`config.mk`:
```
export PLATFORM = asap7
export DESIGN_NAME = multi_timer
export DESIGN_NICKNAME = d
export VERILOG_FILES = /design/src/rtl/multi_timer.sv
export SDC_FILE = /design/constraint.sdc
export NUM_CORES = 1
export LEC_CHECK = 0
export BUFFER_PORTS_ARGS = -buffer_cell BUFx2_ASAP7_75t_R
export CELL_PAD_IN_SITES_DETAIL_PLACEMENT = 2
export CELL_PAD_IN_SITES_GLOBAL_PLACEMENT = 2
export CORE_UTILIZATION = 39
export CORNER = TC
export CTS_CLUSTER_SIZE = 12
export DETAILED_ROUTE_END_ITERATION = 7
export PLACE_DENSITY = 0.87
export SYNTH_ARGS = -nofsm -noshare
export SYNTH_HDL_FRONTEND = slang
export SYNTH_SLANG_ARGS = --single-unit
```
`constraint.sdc`:
```
# times in ps, capacitances in fF
create_clock -name clk -period 340 [get_ports clk]
set_input_delay 17 -clock clk [delete_from_list [all_inputs] [get_ports clk]]
set_output_delay 17 -clock clk [all_outputs]
set_load 1 [all_outputs]
```
`src/rtl/multi_timer.sv`:
```
// Multi-channel countdown timer with a shared prescaler.
// Per channel: load/cancel strobes, pause hold, one-shot or periodic mode.
//
// Ports:
//   clk, rst_n    clock, asynchronous active-low reset
//   load          per-channel load strobe
//   load_value    per-channel start value, channel i at [i*WIDTH +: WIDTH]
//   mode          per-channel mode latched at load (0 one-shot, 1 periodic)
//   pause         per-channel level hold
//   cancel        per-channel abort strobe
//   count         per-channel registered count, same packing as load_value
//   busy          channel in RUN or PAUSED
//   expired       channel in EXPIRED
//   done          one-clock pulse when a channel reaches zero
module multi_timer #(
   parameter int WIDTH    = 19,
   parameter int CHANNELS = 4,
   parameter int PRESCALE = 1
) (
   input  logic                      clk,
   input  logic                      rst_n,
   input  logic [CHANNELS-1:0]       load,
   input  logic [CHANNELS*WIDTH-1:0] load_value,
   input  logic [CHANNELS-1:0]       mode,
   input  logic [CHANNELS-1:0]       pause,
   input  logic [CHANNELS-1:0]       cancel,
   output logic [CHANNELS*WIDTH-1:0] count,
   output logic [CHANNELS-1:0]       busy,
   output logic [CHANNELS-1:0]       expired,
   output logic [CHANNELS-1:0]       done
);

   // Bit 1 is the busy flag; EXPIRED is the only state with 01.
   typedef enum logic [1:0] {
      IDLE    = 2'b00,
      EXPIRED = 2'b01,
      RUN     = 2'b10,
      PAUSED  = 2'b11
   } state_t;

   localparam int PW = (PRESCALE > 1) ? $clog2(PRESCALE) : 1;
   localparam logic [PW-1:0] PMAX = PW'(PRESCALE - 1);
   localparam logic [WIDTH-1:0] ONE = WIDTH'(1);

   logic [PW-1:0]    psc_q;
   logic             tick;

   state_t           st_q   [CHANNELS];
   logic [WIDTH-1:0] cnt_q  [CHANNELS];
   logic [WIDTH-1:0] rld_q  [CHANNELS];
   logic [CHANNELS-1:0] mode_q;
   logic [CHANNELS-1:0] done_q;

   assign tick = (psc_q == PMAX);

   always_ff @(posedge clk or negedge rst_n) begin
      if (!rst_n) begin
         psc_q <= '0;
      end else if (tick) begin
         psc_q <= '0;
      end else begin
         psc_q <= psc_q + PW'(1);
      end
   end

   always_ff @(posedge clk or negedge rst_n) begin
      if (!rst_n) begin
         mode_q <= '0;
         done_q <= '0;
         for (int i = 0; i < CHANNELS; i++) begin
            st_q[i]  <= IDLE;
            cnt_q[i] <= '0;
            rld_q[i] <= '0;
         end
      end else begin
         for (int i = 0; i < CHANNELS; i++) begin
            done_q[i] <= 1'b0;
            if (cancel[i]) begin
               st_q[i]  <= IDLE;
               cnt_q[i] <= '0;
            end else if (load[i]) begin
               mode_q[i] <= mode[i];
               rld_q[i]  <= load_value[i*WIDTH +: WIDTH];
               if (load_value[i*WIDTH +: WIDTH] == '0) begin
                  // Zero-length interval expires at once.
                  st_q[i]   <= EXPIRED;
                  cnt_q[i]  <= '0;
                  done_q[i] <= 1'b1;
               end else begin
                  st_q[i]  <= RUN;
                  cnt_q[i] <= load_value[i*WIDTH +: WIDTH];
               end
            end else begin
               unique case (st_q[i])
                  RUN, PAUSED: begin
                     // Pause wins over a tick; leaving pause
                     // applies that cycle's tick.
                     st_q[i] <= pause[i] ? PAUSED : RUN;
                     if (!pause[i] && tick) begin
                        if (cnt_q[i] == ONE) begin
                           done_q[i] <= 1'b1;
                           if (mode_q[i]) begin
                              cnt_q[i] <= rld_q[i];
                           end else begin
                              cnt_q[i] <= '0;
                              st_q[i]  <= EXPIRED;
                           end
                        end else begin
                           cnt_q[i] <= cnt_q[i] - ONE;
                        end
                     end
                  end
                  default: ;
               endcase
            end
         end
      end
   end

   for (genvar g = 0; g < CHANNELS; g++) begin : g_out
      assign count[g*WIDTH +: WIDTH] = cnt_q[g];
      assign busy[g]    = st_q[g][1];
      assign expired[g] = (st_q[g] == EXPIRED);
   end

   assign done = done_q;

endmodule

```
`asap7_excerpts/config.mk`:
```
# From asap7/config.mk (excerpt)
# The design's config.mk overrides what is set with ?=.
export DONT_USE_CELLS          = *x1p*_ASAP7* *xp*_ASAP7*
export DONT_USE_CELLS          += SDF* ICG*
export IO_PLACER_H             ?= M4
export IO_PLACER_V             ?= M5
export MIN_ROUTING_LAYER       ?= M2
export MIN_CLK_ROUTING_LAYER   ?= M4
export MAX_ROUTING_LAYER       ?= M7
```
`asap7_excerpts/tech.lef`:
```
# From asap7/lef/asap7_tech_1x_201209.lef (excerpt)
LAYER M2
  TYPE ROUTING ;
  DIRECTION HORIZONTAL ;
  WIDTH 0.018 ;
  PITCH 0.045 0.036 ;
END M2
LAYER M3
  TYPE ROUTING ;
  DIRECTION VERTICAL ;
  PITCH 0.036 ;
  WIDTH 0.018 ;
END M3
LAYER M4
  TYPE ROUTING ;
  DIRECTION HORIZONTAL ;
  PITCH 0.048 ;
  WIDTH 0.024 ;
END M4
LAYER M5
  TYPE ROUTING ;
  DIRECTION VERTICAL ;
  PITCH 0.048 ;
  WIDTH 0.024 ;
END M5
LAYER M6
  TYPE ROUTING ;
  DIRECTION HORIZONTAL ;
  PITCH 0.064 ;
  WIDTH 0.032 ;
END M6
LAYER M7
  TYPE ROUTING ;
  DIRECTION VERTICAL ;
  PITCH 0.064 ;
  WIDTH 0.032 ;
  TYPE ROUTING ;
  DIRECTION VERTICAL ;
END M7
# From asap7/lef/asap7sc7p5t_28_R_1x_220121a.lef (excerpt)
SITE asap7sc7p5t
  CLASS CORE ;
  SIZE 0.054 BY 0.270 ;
END asap7sc7p5t
```
`asap7_excerpts/setRC.tcl`:
```
# From asap7/setRC.tcl (excerpt)
# Resistance in kohm and capacitance in fF, per um of wire. Final timing uses extracted values instead.
set_layer_rc -layer M2 -resistance 4.62311E-02 -capacitance 1.84542E-01
set_layer_rc -layer M3 -resistance 3.63251E-02 -capacitance 1.53955E-01
set_layer_rc -layer M4 -resistance 2.03083E-02 -capacitance 1.89434E-01
set_layer_rc -layer M5 -resistance 1.93005E-02 -capacitance 1.71593E-01
set_layer_rc -layer M6 -resistance 1.18619E-02 -capacitance 1.76146E-01
set_layer_rc -layer M7 -resistance 1.25311E-02 -capacitance 1.47030E-01
set_wire_rc -signal -resistance 3.23151E-02 -capacitance 1.73323E-01
set_wire_rc -clock -resistance 5.13971E-02 -capacitance 1.44549E-01
```
`asap7_excerpts/cells.lib`:
```
/* Parts of the Liberty data used for synthesis and timing (excerpt, values as in the source). It
   holds, for a selection of cell families, the type with the most instances after synthesis of the
   first run. Some cells of the worst setup path after layout of the first run are included. Delay
   tables are given for some arcs of that path, cut to the rows and columns near its slews and
   loads. Where several tables fit an arc's edges, the slowest sets its delay; tables that set no
   delay on this path are left out. The other tables are samples, cut to their first index points.
   All files have the units and conditions of the first. Other cells, attributes and tables are
   omitted. */
/* asap7/lib/NLDM/asap7sc7p5t_AO_RVT_TT_nldm_211120.lib.gz */
library (asap7sc7p5t_AO_RVT_TT_nldm_211120) {
  delay_model : table_lookup;
  capacitive_load_unit (1,ff);
  leakage_power_unit : "1pW";
  time_unit : "1ps";
  voltage_unit : "1V";
  input_threshold_pct_fall : 50;
  input_threshold_pct_rise : 50;
  nom_temperature : 25;
  nom_voltage : 0.7;
  output_threshold_pct_fall : 50;
  output_threshold_pct_rise : 50;
  slew_lower_threshold_pct_fall : 10;
  slew_lower_threshold_pct_rise : 10;
  slew_upper_threshold_pct_fall : 90;
  slew_upper_threshold_pct_rise : 90;
  operating_conditions (PVT_0P7V_25C) {
    process : 1;
    temperature : 25;
    voltage : 0.7;
  }
  lu_table_template (delay_template_7x7_x1) {
    variable_1 : input_net_transition;
    variable_2 : total_output_net_capacitance;
  }
  power_lut_template (power_template_7x7_x1) {
    variable_1 : input_transition_time;
    variable_2 : total_output_net_capacitance;
  }
  cell (AO21x1_ASAP7_75t_R) {
    area : 0.08748;
    leakage_power () {
      value : 121.333;
    }
    pin (Y) {
      direction : output;
      function : "(A1 * A2) + (B)";
      max_capacitance : 46.08;
      internal_power () {
        related_pin : "B";
        when : "(!A1 * !A2)";
        rise_power (power_template_7x7_x1) {
          index_1 ("5, 10, 20");
          index_2 ("0.72, 1.44, 2.88");
          values ( \
            "0.101072, 0.105126, 0.108445", \
            "0.096912, 0.100737, 0.104178", \
            "0.092836, 0.0960597, 0.100402" \
          );
        }
      }
    }
    pin (A1) {
      direction : input;
      capacitance : 0.556025;
    }
    pin (A2) {
      direction : input;
      capacitance : 0.57002;
    }
    pin (B) {
      direction : input;
      capacitance : 0.570737;
    }
  }
  cell (AO221x1_ASAP7_75t_R) {
    area : 0.1458;
    pin (Y) {
      direction : output;
      function : "(A1 * A2) + (B1 * B2) + (C)";
      max_capacitance : 46.08;
      timing () {
        related_pin : "B1";
        timing_sense : positive_unate;
        timing_type : combinational;
        when : "(A1 * !A2 * B2 * !C)";
        cell_rise (delay_template_7x7_x1) {
          index_1 ("20, 40, 80");
          index_2 ("0.72, 1.44");
          values ( \
            "27.6661, 31.3968", \
            "33.2897, 37.0929", \
            "40.9051, 44.8234" \
          );
        }
      }
    }
    pin (A1) {
      direction : input;
      capacitance : 0.47191;
    }
    pin (A2) {
      direction : input;
      capacitance : 0.437606;
    }
    pin (B1) {
      direction : input;
      capacitance : 0.517836;
    }
    pin (B2) {
      direction : input;
      capacitance : 0.484954;
    }
    pin (C) {
      direction : input;
      capacitance : 0.481658;
    }
  }
  cell (AO32x1_ASAP7_75t_R) {
    area : 0.11664;
    pin (Y) {
      direction : output;
      function : "(A1 * A2 * A3) + (B1 * B2)";
      max_capacitance : 46.08;
      timing () {
        related_pin : "B2";
        timing_sense : positive_unate;
        timing_type : combinational;
        when : "(A1 * A2 * !A3 * B1)";
        cell_rise (delay_template_7x7_x1) {
          index_1 ("10, 20");
          index_2 ("0.72, 1.44");
          values ( \
            "23.8189, 27.7718", \
            "26.075, 30.023" \
          );
        }
      }
    }
    pin (A1) {
      direction : input;
      capacitance : 0.502399;
    }
    pin (A2) {
      direction : input;
      capacitance : 0.416872;
    }
    pin (A3) {
      direction : input;
      capacitance : 0.465327;
    }
    pin (B1) {
      direction : input;
      capacitance : 0.443051;
    }
    pin (B2) {
      direction : input;
      capacitance : 0.401133;
    }
  }
}
/* asap7/lib/NLDM/asap7sc7p5t_INVBUF_RVT_TT_nldm_220122.lib.gz */
library (asap7sc7p5t_INVBUF_RVT_TT_nldm_211120) {
  lu_table_template (delay_template_7x7_x1) {
    variable_1 : input_net_transition;
    variable_2 : total_output_net_capacitance;
  }
  cell (BUFx2_ASAP7_75t_R) {
    area : 0.0729;
    pin (Y) {
      direction : output;
      function : "A";
      max_capacitance : 92.16;
      timing () {
        related_pin : "A";
        timing_sense : positive_unate;
        timing_type : combinational;
        cell_rise (delay_template_7x7_x1) {
          index_1 ("10, 20, 40");
          index_2 ("1.44, 2.88");
          values ( \
            "18.9382, 22.2233", \
            "22.2077, 25.515", \
            "27.6291, 31.04" \
          );
        }
      }
    }
    pin (A) {
      direction : input;
      capacitance : 0.534279;
    }
  }
  cell (INVx1_ASAP7_75t_R) {
    area : 0.04374;
    leakage_power () {
      value : 51.1588;
    }
    pin (Y) {
      direction : output;
      function : "!A";
      max_capacitance : 46.08;
    }
    pin (A) {
      direction : input;
      capacitance : 0.619928;
    }
  }
}
/* asap7/lib/NLDM/asap7sc7p5t_SEQ_RVT_TT_nldm_220123.lib */
library (asap7sc7p5t_SEQ_RVT_TT_nldm_220123) {
  lu_table_template (delay_template_7x7) {
    variable_1 : input_net_transition;
    variable_2 : total_output_net_capacitance;
  }
  power_lut_template (passive_power_template_7x1) {
    variable_1 : input_transition_time;
  }
  cell (DFFASRHQNx1_ASAP7_75t_R) {
    area : 0.37908;
    leakage_power () {
      value : 288.555;
    }
    pin (QN) {
      direction : output;
      function : "IQN";
      max_capacitance : 46.08;
      timing () {
        related_pin : "CLK";
        timing_sense : non_unate;
        timing_type : rising_edge;
        cell_rise (delay_template_7x7) {
          index_1 ("10, 20, 40");
          index_2 ("5.76, 11.52");
          values ( \
            "80.8384, 105.117", \
            "84.197, 108.496", \
            "89.7751, 114.05" \
          );
        }
      }
    }
    pin (CLK) {
      direction : input;
      capacitance : 0.462899;
      internal_power () {
        when : "(!D * !RESETN * !SETN * !QN)";
        rise_power (passive_power_template_7x1) {
          index_1 ("5, 10, 20");
          values ( \
            "0.267014, 0.264108, 0.259228" \
          );
        }
      }
    }
    pin (D) {
      direction : input;
      capacitance : 0.561679;
    }
    pin (RESETN) {
      direction : input;
      capacitance : 0.73979;
    }
    pin (SETN) {
      direction : input;
      capacitance : 1.07945;
    }
    ff (IQN,IQNN) {
      clear : "!SETN";
      clocked_on : "CLK";
      next_state : "!D";
      preset : "!RESETN";
    }
  }
}
/* asap7/lib/NLDM/asap7sc7p5t_SIMPLE_RVT_TT_nldm_211120.lib.gz */
library (asap7sc7p5t_SIMPLE_RVT_TT_nldm_211120) {
  lu_table_template (delay_template_7x7_x1) {
    variable_1 : input_net_transition;
    variable_2 : total_output_net_capacitance;
  }
  cell (AND4x1_ASAP7_75t_R) {
    area : 0.10206;
    pin (Y) {
      direction : output;
      function : "(A * B * C * D)";
      max_capacitance : 46.08;
      timing () {
        related_pin : "C";
        timing_sense : positive_unate;
        timing_type : combinational;
        cell_rise (delay_template_7x7_x1) {
          index_1 ("20, 40, 80");
          index_2 ("2.88, 5.76");
          values ( \
            "43.0939, 55.3747", \
            "46.5106, 58.8373", \
            "51.9098, 64.4859" \
          );
        }
      }
    }
    pin (A) {
      direction : input;
      capacitance : 0.59462;
    }
    pin (B) {
      direction : input;
      capacitance : 0.552521;
    }
    pin (C) {
      direction : input;
      capacitance : 0.549304;
    }
    pin (D) {
      direction : input;
      capacitance : 0.567779;
    }
  }
}
```
The excerpt's cells in the synthesized netlist of the first run
{"lib_cell": "DFFASRHQNx1", "count": 168, "total_area_um2": 63.685}
{"lib_cell": "INVx1", "count": 129, "total_area_um2": 5.642}
{"lib_cell": "AO21x1", "count": 101, "total_area_um2": 8.835}
{"lib_cell": "AND4x1", "count": 68, "total_area_um2": 6.940}
{"lib_cell": "BUFx2", "count": 53, "total_area_um2": 3.864}
{"lib_cell": "AO221x1", "count": 17, "total_area_um2": 2.479}
{"lib_cell": "AO32x1", "count": 11, "total_area_um2": 1.283}
{"lib_cell": "types not in the excerpt (39)", "count": 586, "total_area_um2": 64.896}
{"lib_cell": "total", "count": 1133, "total_area_um2": 157.624}

Worst setup path after layout of the first run, arc by arc
With extracted wires. A load is pins plus wire; the timer also models wire resistance, so a delay can differ from the table's value at that load.
{"block": "layout_path_start", "path_kind": "reg2reg", "launch_clock_arrival_ps": 91.8}
{"lib_cell": "DFFASRHQNx1", "arc": "CLK to QN", "edge_in_out": "rise to rise", "wire_delay_in_ps": 0.0, "input_slew_ps": 16.5, "fanout": 8, "load_fF": 6.69, "cell_delay_ps": 86.4, "out_arrival_ps": 178.2}
{"lib_cell": "AND4x1", "arc": "A to Y", "edge_in_out": "rise to rise", "wire_delay_in_ps": 1.1, "input_slew_ps": 73.2, "fanout": 1, "load_fF": 1.46, "cell_delay_ps": 45.6, "out_arrival_ps": 224.9}
{"lib_cell": "AND5x2", "arc": "E to Y", "edge_in_out": "rise to rise", "wire_delay_in_ps": 0.2, "input_slew_ps": 22.1, "fanout": 4, "load_fF": 4.10, "cell_delay_ps": 48.9, "out_arrival_ps": 274.0}
{"lib_cell": "AND4x1", "arc": "C to Y", "edge_in_out": "rise to rise", "wire_delay_in_ps": 1.0, "input_slew_ps": 29.2, "fanout": 7, "load_fF": 5.67, "cell_delay_ps": 56.3, "out_arrival_ps": 331.3}
{"lib_cell": "AO221x1", "arc": "B1 to Y", "edge_in_out": "rise to rise", "wire_delay_in_ps": 0.4, "input_slew_ps": 58.4, "fanout": 1, "load_fF": 0.62, "cell_delay_ps": 36.2, "out_arrival_ps": 368.0}
{"lib_cell": "AO32x1", "arc": "B2 to Y", "edge_in_out": "rise to rise", "wire_delay_in_ps": 0.1, "input_slew_ps": 14.9, "fanout": 1, "load_fF": 0.71, "cell_delay_ps": 24.8, "out_arrival_ps": 392.9}
{"lib_cell": "BUFx2", "arc": "A to Y", "edge_in_out": "rise to rise", "wire_delay_in_ps": 0.1, "input_slew_ps": 13.6, "fanout": 1, "load_fF": 0.73, "cell_delay_ps": 18.5, "out_arrival_ps": 411.4}
{"block": "layout_path_end", "arrival_ps": 411.5, "required_ps": 413.3, "path_slack_ps": 1.8}

==> impl_results.md, run 1 <==
* Status: completed
* Critical path arrival at 411 ps
* Ys async rst share at 100%
* GP Congestion at 0.561
* Largest net degree at the start of global routing at 69
* Hold depth at 5
* Clock Skews at 6.85 ps
* Via count at 16,048
* Synth Flop Type: DFFASRHQNx1
* Routed Antenna Nets at 0
* Nature of the critical path startpoint: flip-flop
* Worst Max-Slew Pin Slew at 179 ps
* # H-tree levels at 4
* Post-synthesis area per instance at 0.139 um^2
* Final min period at 338 ps
* Fill count at 2,843
* Via/cell ratio at 7.97
* Reg2Reg Depth at 6
* Hold_ws at 6.86 ps
* Routed WL per cell at 3.32 um
* Area growth syn-to-layout at 36.1%
* Maximum VDD drop at 0.00301 V
* Nets at 1,946
* Diodes inserted at 0
* Critical register-to-register path startpoint: count[21]
* Starting DRT DRC Count at 373
* Routed M2 length at 2.17 mm
* Synthesized instance count at 1,133
* HP Class: in -> reg
* Reg-to-Reg End: count[36]
* Die Ht at 22.1 um
* DIE WIDTH at 22.1 um
* Max-cap violations at 0
* GRT overflow at 0
* Synth unique cells at 46
* Seq cells post-synth at 168
* Pwr dens at 8660 nW/um^2
* Mapped cell area at 158 um^2
* Initial Util at 39.4%
* CTS Buffer Depth at 2
* Routed wl M4 at 721 um
* First-pass GRT wire length at 9.28 mm
* Yosys warns at 1
* CTS clock-pin slew for the worst setup and hold paths at 16 ps
* DR pass1 iterations at 4
* Latest clock arrival within the worst-skew pair at 93 ps
* Hpwl dp at 3.37 mm
* Port bufs at 181
* Ports at 182
* Setup CP Type: reg -> reg
* Vias in the first global route at 14,919
* Pleak at 153 nW
* Row count at 74
* Die area at 489 um^2
* CP Launch Point: count[21]
* Setup TNS at 0 ps
* Residual DRC at 0
* Share of cells above drive strength 1 at 43.1%
* DR WL M3 at 3.55 mm
* Drt total wl at 6.68 mm
* WHS Endpoint: rld_q[35]
* Inserted Clock Buffers at 17
* CP max FO at 8
* Total Routing Usage GR at 15.5%
* TritonCTS Sinks at 168
* Data required time of the worst path at 413 ps
* Rel. slew slack at 44.2%
* Clock Tree Root: BUFx4
* CTS tree: built
* Count of final hold-check violations at 0
* Fmax achieved at 2960 MHz
* Register area share after synthesis at 40.4%
* Core area at 400 um^2
* R2r setup slk at 2 ps
* Setup violators final at 0
* Final period util at 99.5%
* Setup crit end kind: flip-flop
* Fin. max-slew vios at 0
* Min-Delay Startpoint: load_value[54]
## synthesized netlist by cell type (2+ instances only)
| library cell | n | share of area [%] |
|---|---|---|
| AND2x2 | 32 | 1.8 |
| AO32x1 | 11 | 0.81 |
| OA22x2 | 7 | 0.65 |
| AO22x1 | 14 | 1.2 |
| OA21x2 | 25 | 1.6 |
| OR2x2 | 22 | 1.2 |
| NOR2x1 | 64 | 3.6 |
| OA211x2 | 28 | 2.1 |
| BUFx4f | 2 | 0.15 |
| OA222x2 | 3 | 0.33 |
| XNOR2x2 | 28 | 2.8 |
| AOI21x1 | 55 | 4.1 |
| INVx1 | 129 | 3.6 |
| BUFx2 | 53 | 2.5 |
| XOR2x2 | 4 | 0.41 |
| OR5x1 | 12 | 0.89 |
| NAND2x1 | 47 | 2.6 |
| OAI21x1 | 35 | 2.6 |
| AND5x1 | 18 | 1.3 |
| AOI221x1 | 18 | 2.3 |
| NAND3x1 | 10 | 1.0 |
| DFFASRHQNx1 | 168 | 40 |
| AND3x1 | 58 | 3.2 |
| OR4x1 | 18 | 1.2 |
| AND4x2 | 3 | 0.22 |
| BUFx3 | 18 | 1.0 |
| OAI22x1 | 2 | 0.18 |
| NOR3x1 | 4 | 0.41 |
| AOI211x1 | 6 | 0.67 |
| AOI22x1 | 3 | 0.28 |
| AND5x2 | 2 | 0.37 |
| AO221x1 | 17 | 1.6 |
| AND4x1 | 68 | 4.4 |
| OR3x1 | 35 | 1.9 |
| INVx2 | 3 | 0.11 |
| AO21x1 | 101 | 5.6 |
## registers in the layout (all words and copies together), names as in the netlist
register	cells
busy	4
count	76
done	4
mode_q	4
rld_q	76
st_q	4
## area by class of cell
cell class	instances	area, um^2	share of cell area [%]
Clock buffer	29	5.34	2.49
Clock inverter	3	0.233	0.109
Inverter	133	5.96	2.78
Multi-Input combinational cell	756	81.9	38.2
Sequential cell	168	63.7	29.7
Tap cell	148	4.32	2.01
Tie cell	168	7.35	3.43
Timing Repair Buffer	608	45.7	21.3
## kinds of logic (layout without fill, tap and decap cells)
| group | count (synthesis) | count (layout) | share of synthesized area, % |
|---|---|---|---|
| AOI/OAI and AO/OA | 326 | 326 | 24.1 |
| xor gates and xnor gates | 32 | 32 | 3.26 |
| buffers and inverters | 208 | 773 | 7.64 |
| DFF | 168 | 168 | 40.4 |
| other | 1 | 168 | 0.0277 |
| and+or+nand+nor | 398 | 398 | 24.6 |
## placed cells by master, fill, tap and decap left out, drive strengths merged
cell,n
AND4,71
OR2,22
AOI211,6
OA211,28
AO21,101
NAND3,10
OR5,12
AO211,1
AOI21,55
OA22,7
TIEHI,168
AND3,60
OA222,3
NAND2,48
NOR2,65
AO32,11
AND5,20
AO221,17
DFFASRHQN,168
OR3,35
AOI221,18
AND2,32
INV,136
BUF,637
OR4,19
NOR3,4
OAI22,2
AOI22,3
AO22,14
OAI21,35
XNOR2,28
XOR2,4
OA21,25
## per-layer routing
| metal | vias to the layer above | global-route usage, % | share of wire, % |
|---|---|---|---|
| M3 | 1433 | 34.2 | 53 |
| M2 | 9072 | 32.9 | 32 |
| M1 | 5344 | - | - |
| M4 | 199 | 3.98 | 11 |
| M5 | 0 | 4.04 | 3.5 |
| M7 | - | 0 | 0 |
| M6 | 0 | 0 | 0 |
## critical path: stages (launching register included)
cell	delay, ps
DFFASRHQNx1	86
AND4x1	46
AND5x2	49
AND4x1	56
AO221x1	36
AO32x1	25
BUFx2	18
## stage by stage
step	setup slack (ps)	area (um^2)	utilization [%]	total power [W]	instances
after floorplan	35.6	165	-	0.00102	1300
after global placement	23.3	183	45.6	0.00116	1623
after detailed placement	18.4	183	45.6	0.00117	1623
after CTS	11.8	213	53.1	0.00180	1987
after global routing	-2.17	214	53.6	0.00190	2013
final	1.82	214	53.6	0.00186	2013
## worst max-delay path by stage
stage | end | slack, ps
2_1_floorplan | count[12] | 36
3_3_place_gp | count[70] | 23
3_5_place_dp | count[70] | 18
4_1_cts | count[36] | 12
5_1_grt | count[70] | -2
6_report | count[36] | 2
## power by group
part	leakage, nW	total (W)	internal (W)	switching (W)
clock network	8.05	0.000554	0.000321	0.000234
registers	27.7	0.000606	0.000528	0.0000786
logic	117	0.000697	0.000335	0.000363
## what timing repair did
action	in CTS	in global routing
hold endpoints to repair	235	27
setup endpoints to repair	0	1
setup buffers	0	2
hold buffers	332	24
Note: power is estimated with default switching activity, not from simulation.
==> run 2, diff against run 1 <==
--- a/config.mk
+++ b/config.mk
@@ -15,2 +15,3 @@
 export PLACE_DENSITY = 0.87
+export SLEW_MARGIN = 20
 export SYNTH_ARGS = -nofsm -noshare
==> constraint.sdc (replaced) <==
# times in ps, capacitances in fF
create_clock -name clk -period 340 [get_ports clk]
set_input_delay 34 -clock clk [delete_from_list [all_inputs] [get_ports clk]]
set_output_delay 34 -clock clk [all_outputs]
set_load 1 [all_outputs]
==> impl_results.md, run 2 (same netlist as run 1, synthesis figures left out) <==
* Final Util at 51.6%
* Drt total wl at 5.71 mm
* Slowest CP cell: DFFASRHQNx1
* Final period util at 95.8%
* Area growth syn-to-layout at 31.1%
* Pwr dens at 8760 nW/um^2
* Worst Max-Slew Pin Slew at 186 ps
* # H-tree levels at 4
* Hpwl dp at 3.41 mm
* Core area at 400 um^2
* GP Congestion at 0.555
* Ports at 182
* Die Ht at 22.1 um
* Final min period at 326 ps
* Fin. max-slew vios at 0
* Starting DRT DRC Count at 286
* Finished Layout Cells at 1,900
* Most common cell after layout, fill and taps aside: BUFx2
* HP Class: in -> reg
* Nature of the critical path startpoint: flip-flop
* Worst setup margin at 14.3 ps
* Clock Tree Root: BUFx4
* Most frequent cells in the layout: BUFx2 (421), DFFASRHQNx1 (168), TIEHIx1 (168)
* Pleak at 145 nW
* Diodes inserted at 0
* Maximum VDD drop at 0.00300 V
* Routed wl M4 at 564 um
* Placed insts at 1,627
* DR pass1 iterations at 4
* Largest net degree at the start of global routing at 71
* Setup crit end kind: flip-flop
* Finished layout cell area at 207 um^2
* Critical path arrival at 398 ps
* Routed WL per cell at 3.00 um
* Via count at 14,849
* Residual DRC at 0
* Count of final hold-check violations at 0
* Die area at 489 um^2
* Worst path max stage delay at 72 ps
* GRT overflow at 0
* Setup violators final at 0
* RSZ-0062 raised after global routing: no
* DIE WIDTH at 22.1 um
* CTS clock-pin slew for the worst setup and hold paths at 18 ps
* DR WL M3 at 3.05 mm
* Clock Skews at 7.41 ps
* Fmax achieved at 3070 MHz
* Row count at 74
* Setup TNS at 0 ps
* Status: completed
* Latest clock arrival within the worst-skew pair at 94 ps
* Dpl ws at 7.55 ps
* CP max FO at 8
* Inserted Clock Buffers at 17
* First-pass GRT wire length at 8.61 mm
* Data required time of the worst path at 412 ps
* TritonCTS Sinks at 168
* Total Routing Usage GR at 14.2%
* CTS tree: built
* Vias in the first global route at 14,279
* Routed M2 length at 1.94 mm
* Max-cap violations at 0
* Routed Antenna Nets at 0
* CTS Buffer Depth at 2
* Via/cell ratio at 7.82
* Setup CP Type: reg -> reg
* Share of cells above drive strength 1 at 39.4%
* Nets at 1,833
* Initial Util at 39.4%
* DP Area at 183 um^2
* Rel. slew slack at 41.9%
* Port bufs at 181
* Worst path cell trace: AND4x2 -> AND5x2 -> AND4x1 -> AO221x1 -> AO21x1
[run 2: cell count changes in the layout (fill, tap and decap cells not counted), sizes merged]
cell / delta
BUF: -113
[run 2: cell type report]
class,instances,area (um^2)
fillers,2769,194
multi-input cells,756,81.9
flip-flops and latches,168,63.7
repair buffers,495,37.9
tie cells,168,7.35
inverters,133,5.96
clock buffers,29,5.41
well taps,148,4.32
clock inverters,3,0.233
[run 2: final timing paths]
check / slack [ps] / end / cells after the start / from
min reg2reg: 56 / rld_q[4] / 1 / rld_q[4]
max in group asynchronous: 249 / rld_q[48] / 5 / rst_n
min: 6 / rld_q[23] / 5 / load_value[42]
max reg2reg: 14 / count[35] / 5 / count[23]
max: 14 / count[35] / 5 / count[23]
min in group asynchronous: 16 / count[0] / 5 / rst_n
[run 2: metal layers]
layer	GRT usage [%]	vias to the layer above	part of all wire (%)
M7	0	-	0
M6	0	0	0
M5	3.17	0	2.8
M4	3.47	162	9.9
M3	31.7	1145	53
M2	30.6	8424	34
M1	-	5118	-
[run 2: repair_timing]
action,4_1_cts,5_1_grt
endpoints found under the hold margin,227,2
hold buffers,238,2
setup endpoints to repair,0,3
setup buffers,0,1
[run 2: critical path, delay by kind of cell (launching register included)]
family | cells | cell delay (ps)
flops | 1 | 72
compound gates | 2 | 65
simple gates | 3 | 166
[run 2: metrics by stage]
stage                     hold WS, ps  power [W]
final                            6.36    0.00181
after global routing            0.219    0.00186
after CTS                      0.0509    0.00178
after detailed placement         52.4    0.00117
after global placement           53.0    0.00116
after floorplan                  12.8    0.00102
[run 2: power by group]
group          total [W]  switching, W  internal (W)
combinational   0.000650      0.000336      0.000314
sequential      0.000602     0.0000749      0.000528
clock           0.000559      0.000234      0.000325
total            0.00181      0.000645       0.00117
==> run 3, diff against run 2 <==
- ABC_AREA: default -> 1
- CTS_BUF_LIST: default -> BUFx8_ASAP7_75t_R
==> impl_results.md, run 3 <==
* Register area share after synthesis at 36.1%
* Count of final hold-check violations at 0
* Worst path cell trace: NAND2x2 -> NOR2x2 -> NAND2x2 -> NOR2x2 -> NAND2x2 -> OAI21x1 -> OAI21x1 -> OAI21x1 -> BUFx2
* R2r setup slk at 33 ps
* Clock Skews at 5.58 ps
* DR pass1 iterations at 4
* Residual DRC at 0
* Post-synthesis adder-cell area fraction at 0%
* Post-synthesis compound-gate area fraction at 17.1%
* Rel. slew slack at 36.8%
* CTS clock-pin slew for the worst setup and hold paths at 19 ps
* Most common cell in the netlist: NOR2x1
* Vias in the first global route at 13,092
* Critical path arrival at 370 ps
* Sw Ratio at 39.9%
* DIE WIDTH at 23.3 um
* Diodes inserted at 0
* Gate power share at 35.8%
* TritonCTS Sinks at 168
* Inserted Clock Buffers at 17
* Critical register-to-register path startpoint: count[68]
* Switch Pwr at 0.000652 W
* Final period util at 90.2%
* GP Congestion at 0.560
* Nets at 1,841
* CP Launch Point: count[68]
* CTS Buffer Depth at 2
* Fin. max-slew vios at 0
* Port bufs at 181
* Pleak at 129 nW
* # H-tree levels at 4
* Reg2Reg Depth at 9
* Post-CTS sizing at 0
* Worst path max stage delay at 81 ps
* Maximum VDD drop at 0.00304 V
* Largest net degree at the start of global routing at 59
* Hold_ws at 4.08 ps
* GRT overflow at 0
* Largest area contributor in the netlist: DFFASRHQNx1
* Die area at 541 um^2
* HP Class: in -> async
* Ports at 182
* Hpwl dp at 3.21 mm
* Via/cell ratio at 6.59
* Synth Flop Type: DFFASRHQNx1
* Fmax achieved at 3260 MHz
* Post-synth top area share at 36.1%
* Data required time of the worst path at 403 ps
* Seq cells post-synth at 168
* Slowest CP cell: DFFASRHQNx1
* Area growth syn-to-layout at 16.6%
* Post-synthesis area per instance at 0.128 um^2
* Worst Setup EP: st_q[0]
* First-pass GRT wire length at 6.79 mm
* Simple-Gate Fraction of Synth Area at 32.6%
* Total Routing Usage GR at 9.96%
* Die Ht at 23.3 um
* XOR/XNOR Fraction of Synth Area at 5.19%
* Status: completed
* Starting DRT DRC Count at 170
* Nature of the critical path startpoint: flip-flop
* Share of cells above drive strength 1 at 24.8%
* CTS tree: built
* Row count at 78
* Latest clock arrival within the worst-skew pair at 70 ps
* Synth unique cells at 32
* Clock Tree Root: BUFx8
* Most common cell after layout, fill and taps aside: NOR2x1
* Clock Power Share at 27.1%
* Most frequent cells in the layout: NOR2x1 (246), INVx1 (235), BUFx2 (212)
* Max-cap violations at 0
* Setup TNS at 0 ps
* Worst Max-Slew Pin Slew at 202 ps
* Setup violators final at 0
* Ys async rst share at 100%
* Postcts setup bufs at 0
* Reg-to-Reg End: st_q[0]
* Setup crit end kind: flip-flop
* Pwr dens at 7950 nW/um^2
* Routed WL per cell at 2.24 um
* Core area at 447 um^2
* CP max FO at 10
* Drt total wl at 4.30 mm
* Synth top cells by count: NOR2x1 (246), INVx1 (234), DFFASRHQNx1 (168)
* Mapped cell area at 176 um^2
* Leading post-synthesis cells by cell area: DFFASRHQNx1 (36%), NOR2x1 (12%), NAND2x1 (6.6%), OAI21x1 (6.2%), INVx1 (5.8%)
* Via count at 12,623
* Largest family of logic cells by synthesized area: simple AND/OR/NAND/NOR gates
* Yosys warns at 1
* Setup CP Type: reg -> reg
* Routed Antenna Nets at 0
* Int Pwr at 0.000982 W
* Final min period at 307 ps
* Initial Util at 39.4%
* RSZ-0062 raised after global routing: no
* Seq pwr share at 37.1%
* Synthesized instance count at 1,378
run 3: changes by cell type after synthesis, sizes merged, moves of 20 or more:
cell | previous run | this run
AOI22 | 3 | 24
OR3 | 35 | 5
NAND2 | 48 | 161
OAI21 | 35 | 94
AND4 | 71 | 10
OA211 | 28 | 0
AND5 | 20 | 0
NOR2 | 65 | 263
XNOR2 | 28 | 0
INV | 133 | 249
BUF | 75 | 52
NOR3 | 4 | 24
XOR2 | 4 | 57
run 3: worst max-delay path: cells and delay by family, from the launching register on:
family,cells,cell delay (ps)
buffers and inverters,1,21
AND/OR/NAND/NOR,5,142
flip-flops,1,81
AO/OA/AOI/OAI,3,52
run 3: cell families (layout without fill, tap and decap cells):
| family | count (synthesis) | in the layout |
|---|---|---|
| other | 1 | 168 |
| DFF | 168 | 168 |
| xor gates and xnor gates | 57 | 57 |
| buffers and inverters | 301 | 516 |
| AOI/OAI and AO/OA | 273 | 273 |
| and+or+nand+nor | 578 | 578 |
run 3: how the worst min path moves through the flow:
stage / start / endpoint / slack [ps] / cells after the start
after CTS: load_value[62] / rld_q[5] / 0.04 / 3
final: rst_n / rld_q[67] / 4 / 2
after global routing: load_value[62] / rld_q[5] / 1 / 3
after detailed placement: rst_n / rld_q[57] / 58 / 1
after floorplan: rst_n / busy[0] / 13 / 0
after global placement: rst_n / rld_q[57] / 59 / 1
run 3: through the flow:
stage / area [um^2] / setup WS, ps / power (W) / std cells / utilization [%]
after floorplan: 184 / 60.2 / 0.00107 / 1545 / -
after global placement: 199 / 47.1 / 0.00119 / 1852 / 44.5
after detailed placement: 199 / 40.7 / 0.00120 / 1852 / 44.5
after CTS: 206 / 36.5 / 0.00165 / 1915 / 46.0
after global routing: 206 / 21.8 / 0.00170 / 1916 / 46.0
final: 206 / 33.3 / 0.00163 / 1916 / 46.0
run 3: cell type report:
class | count | area, um^2
Tap cell | 156 | 4.55
Multi-Input combinational cell | 908 | 96.7
Timing Repair Buffer | 235 | 17.8
Tie cell | 168 | 7.35
Fill cell | 2948 | 241
Sequential cell | 168 | 63.7
Clock buffer | 20 | 3.50
Inverter | 249 | 11.1
Clock inverter | 12 | 0.919
run 3: what timing repair did:
item	4_1_cts	5_1_grt
hold endpoints to repair	92	1
hold buffers	31	1
setup endpoints to repair	0	0
run 3: layer usage:
| layer | wire length (um) | track usage [%] |
|---|---|---|
| M2 | 1670 | 21.5 |
| M3 | 2210 | 21.3 |
| M4 | 286 | 3.06 |
| M5 | 128 | 2.57 |
| M6 | 0 | 0 |
| M7 | 0 | 0 |
run 3: power groups by stage:
stage / Combinational, W / Clock (W) / Sequential, W
floorplan: 0.000459 / 0 / 0.000608
global route: 0.000617 / 0.000471 / 0.000613
global placement: 0.000571 / 0 / 0.000616
detailed placement: 0.000579 / 0 / 0.000618
CTS: 0.000588 / 0.000451 / 0.000608
finish: 0.000584 / 0.000443 / 0.000607
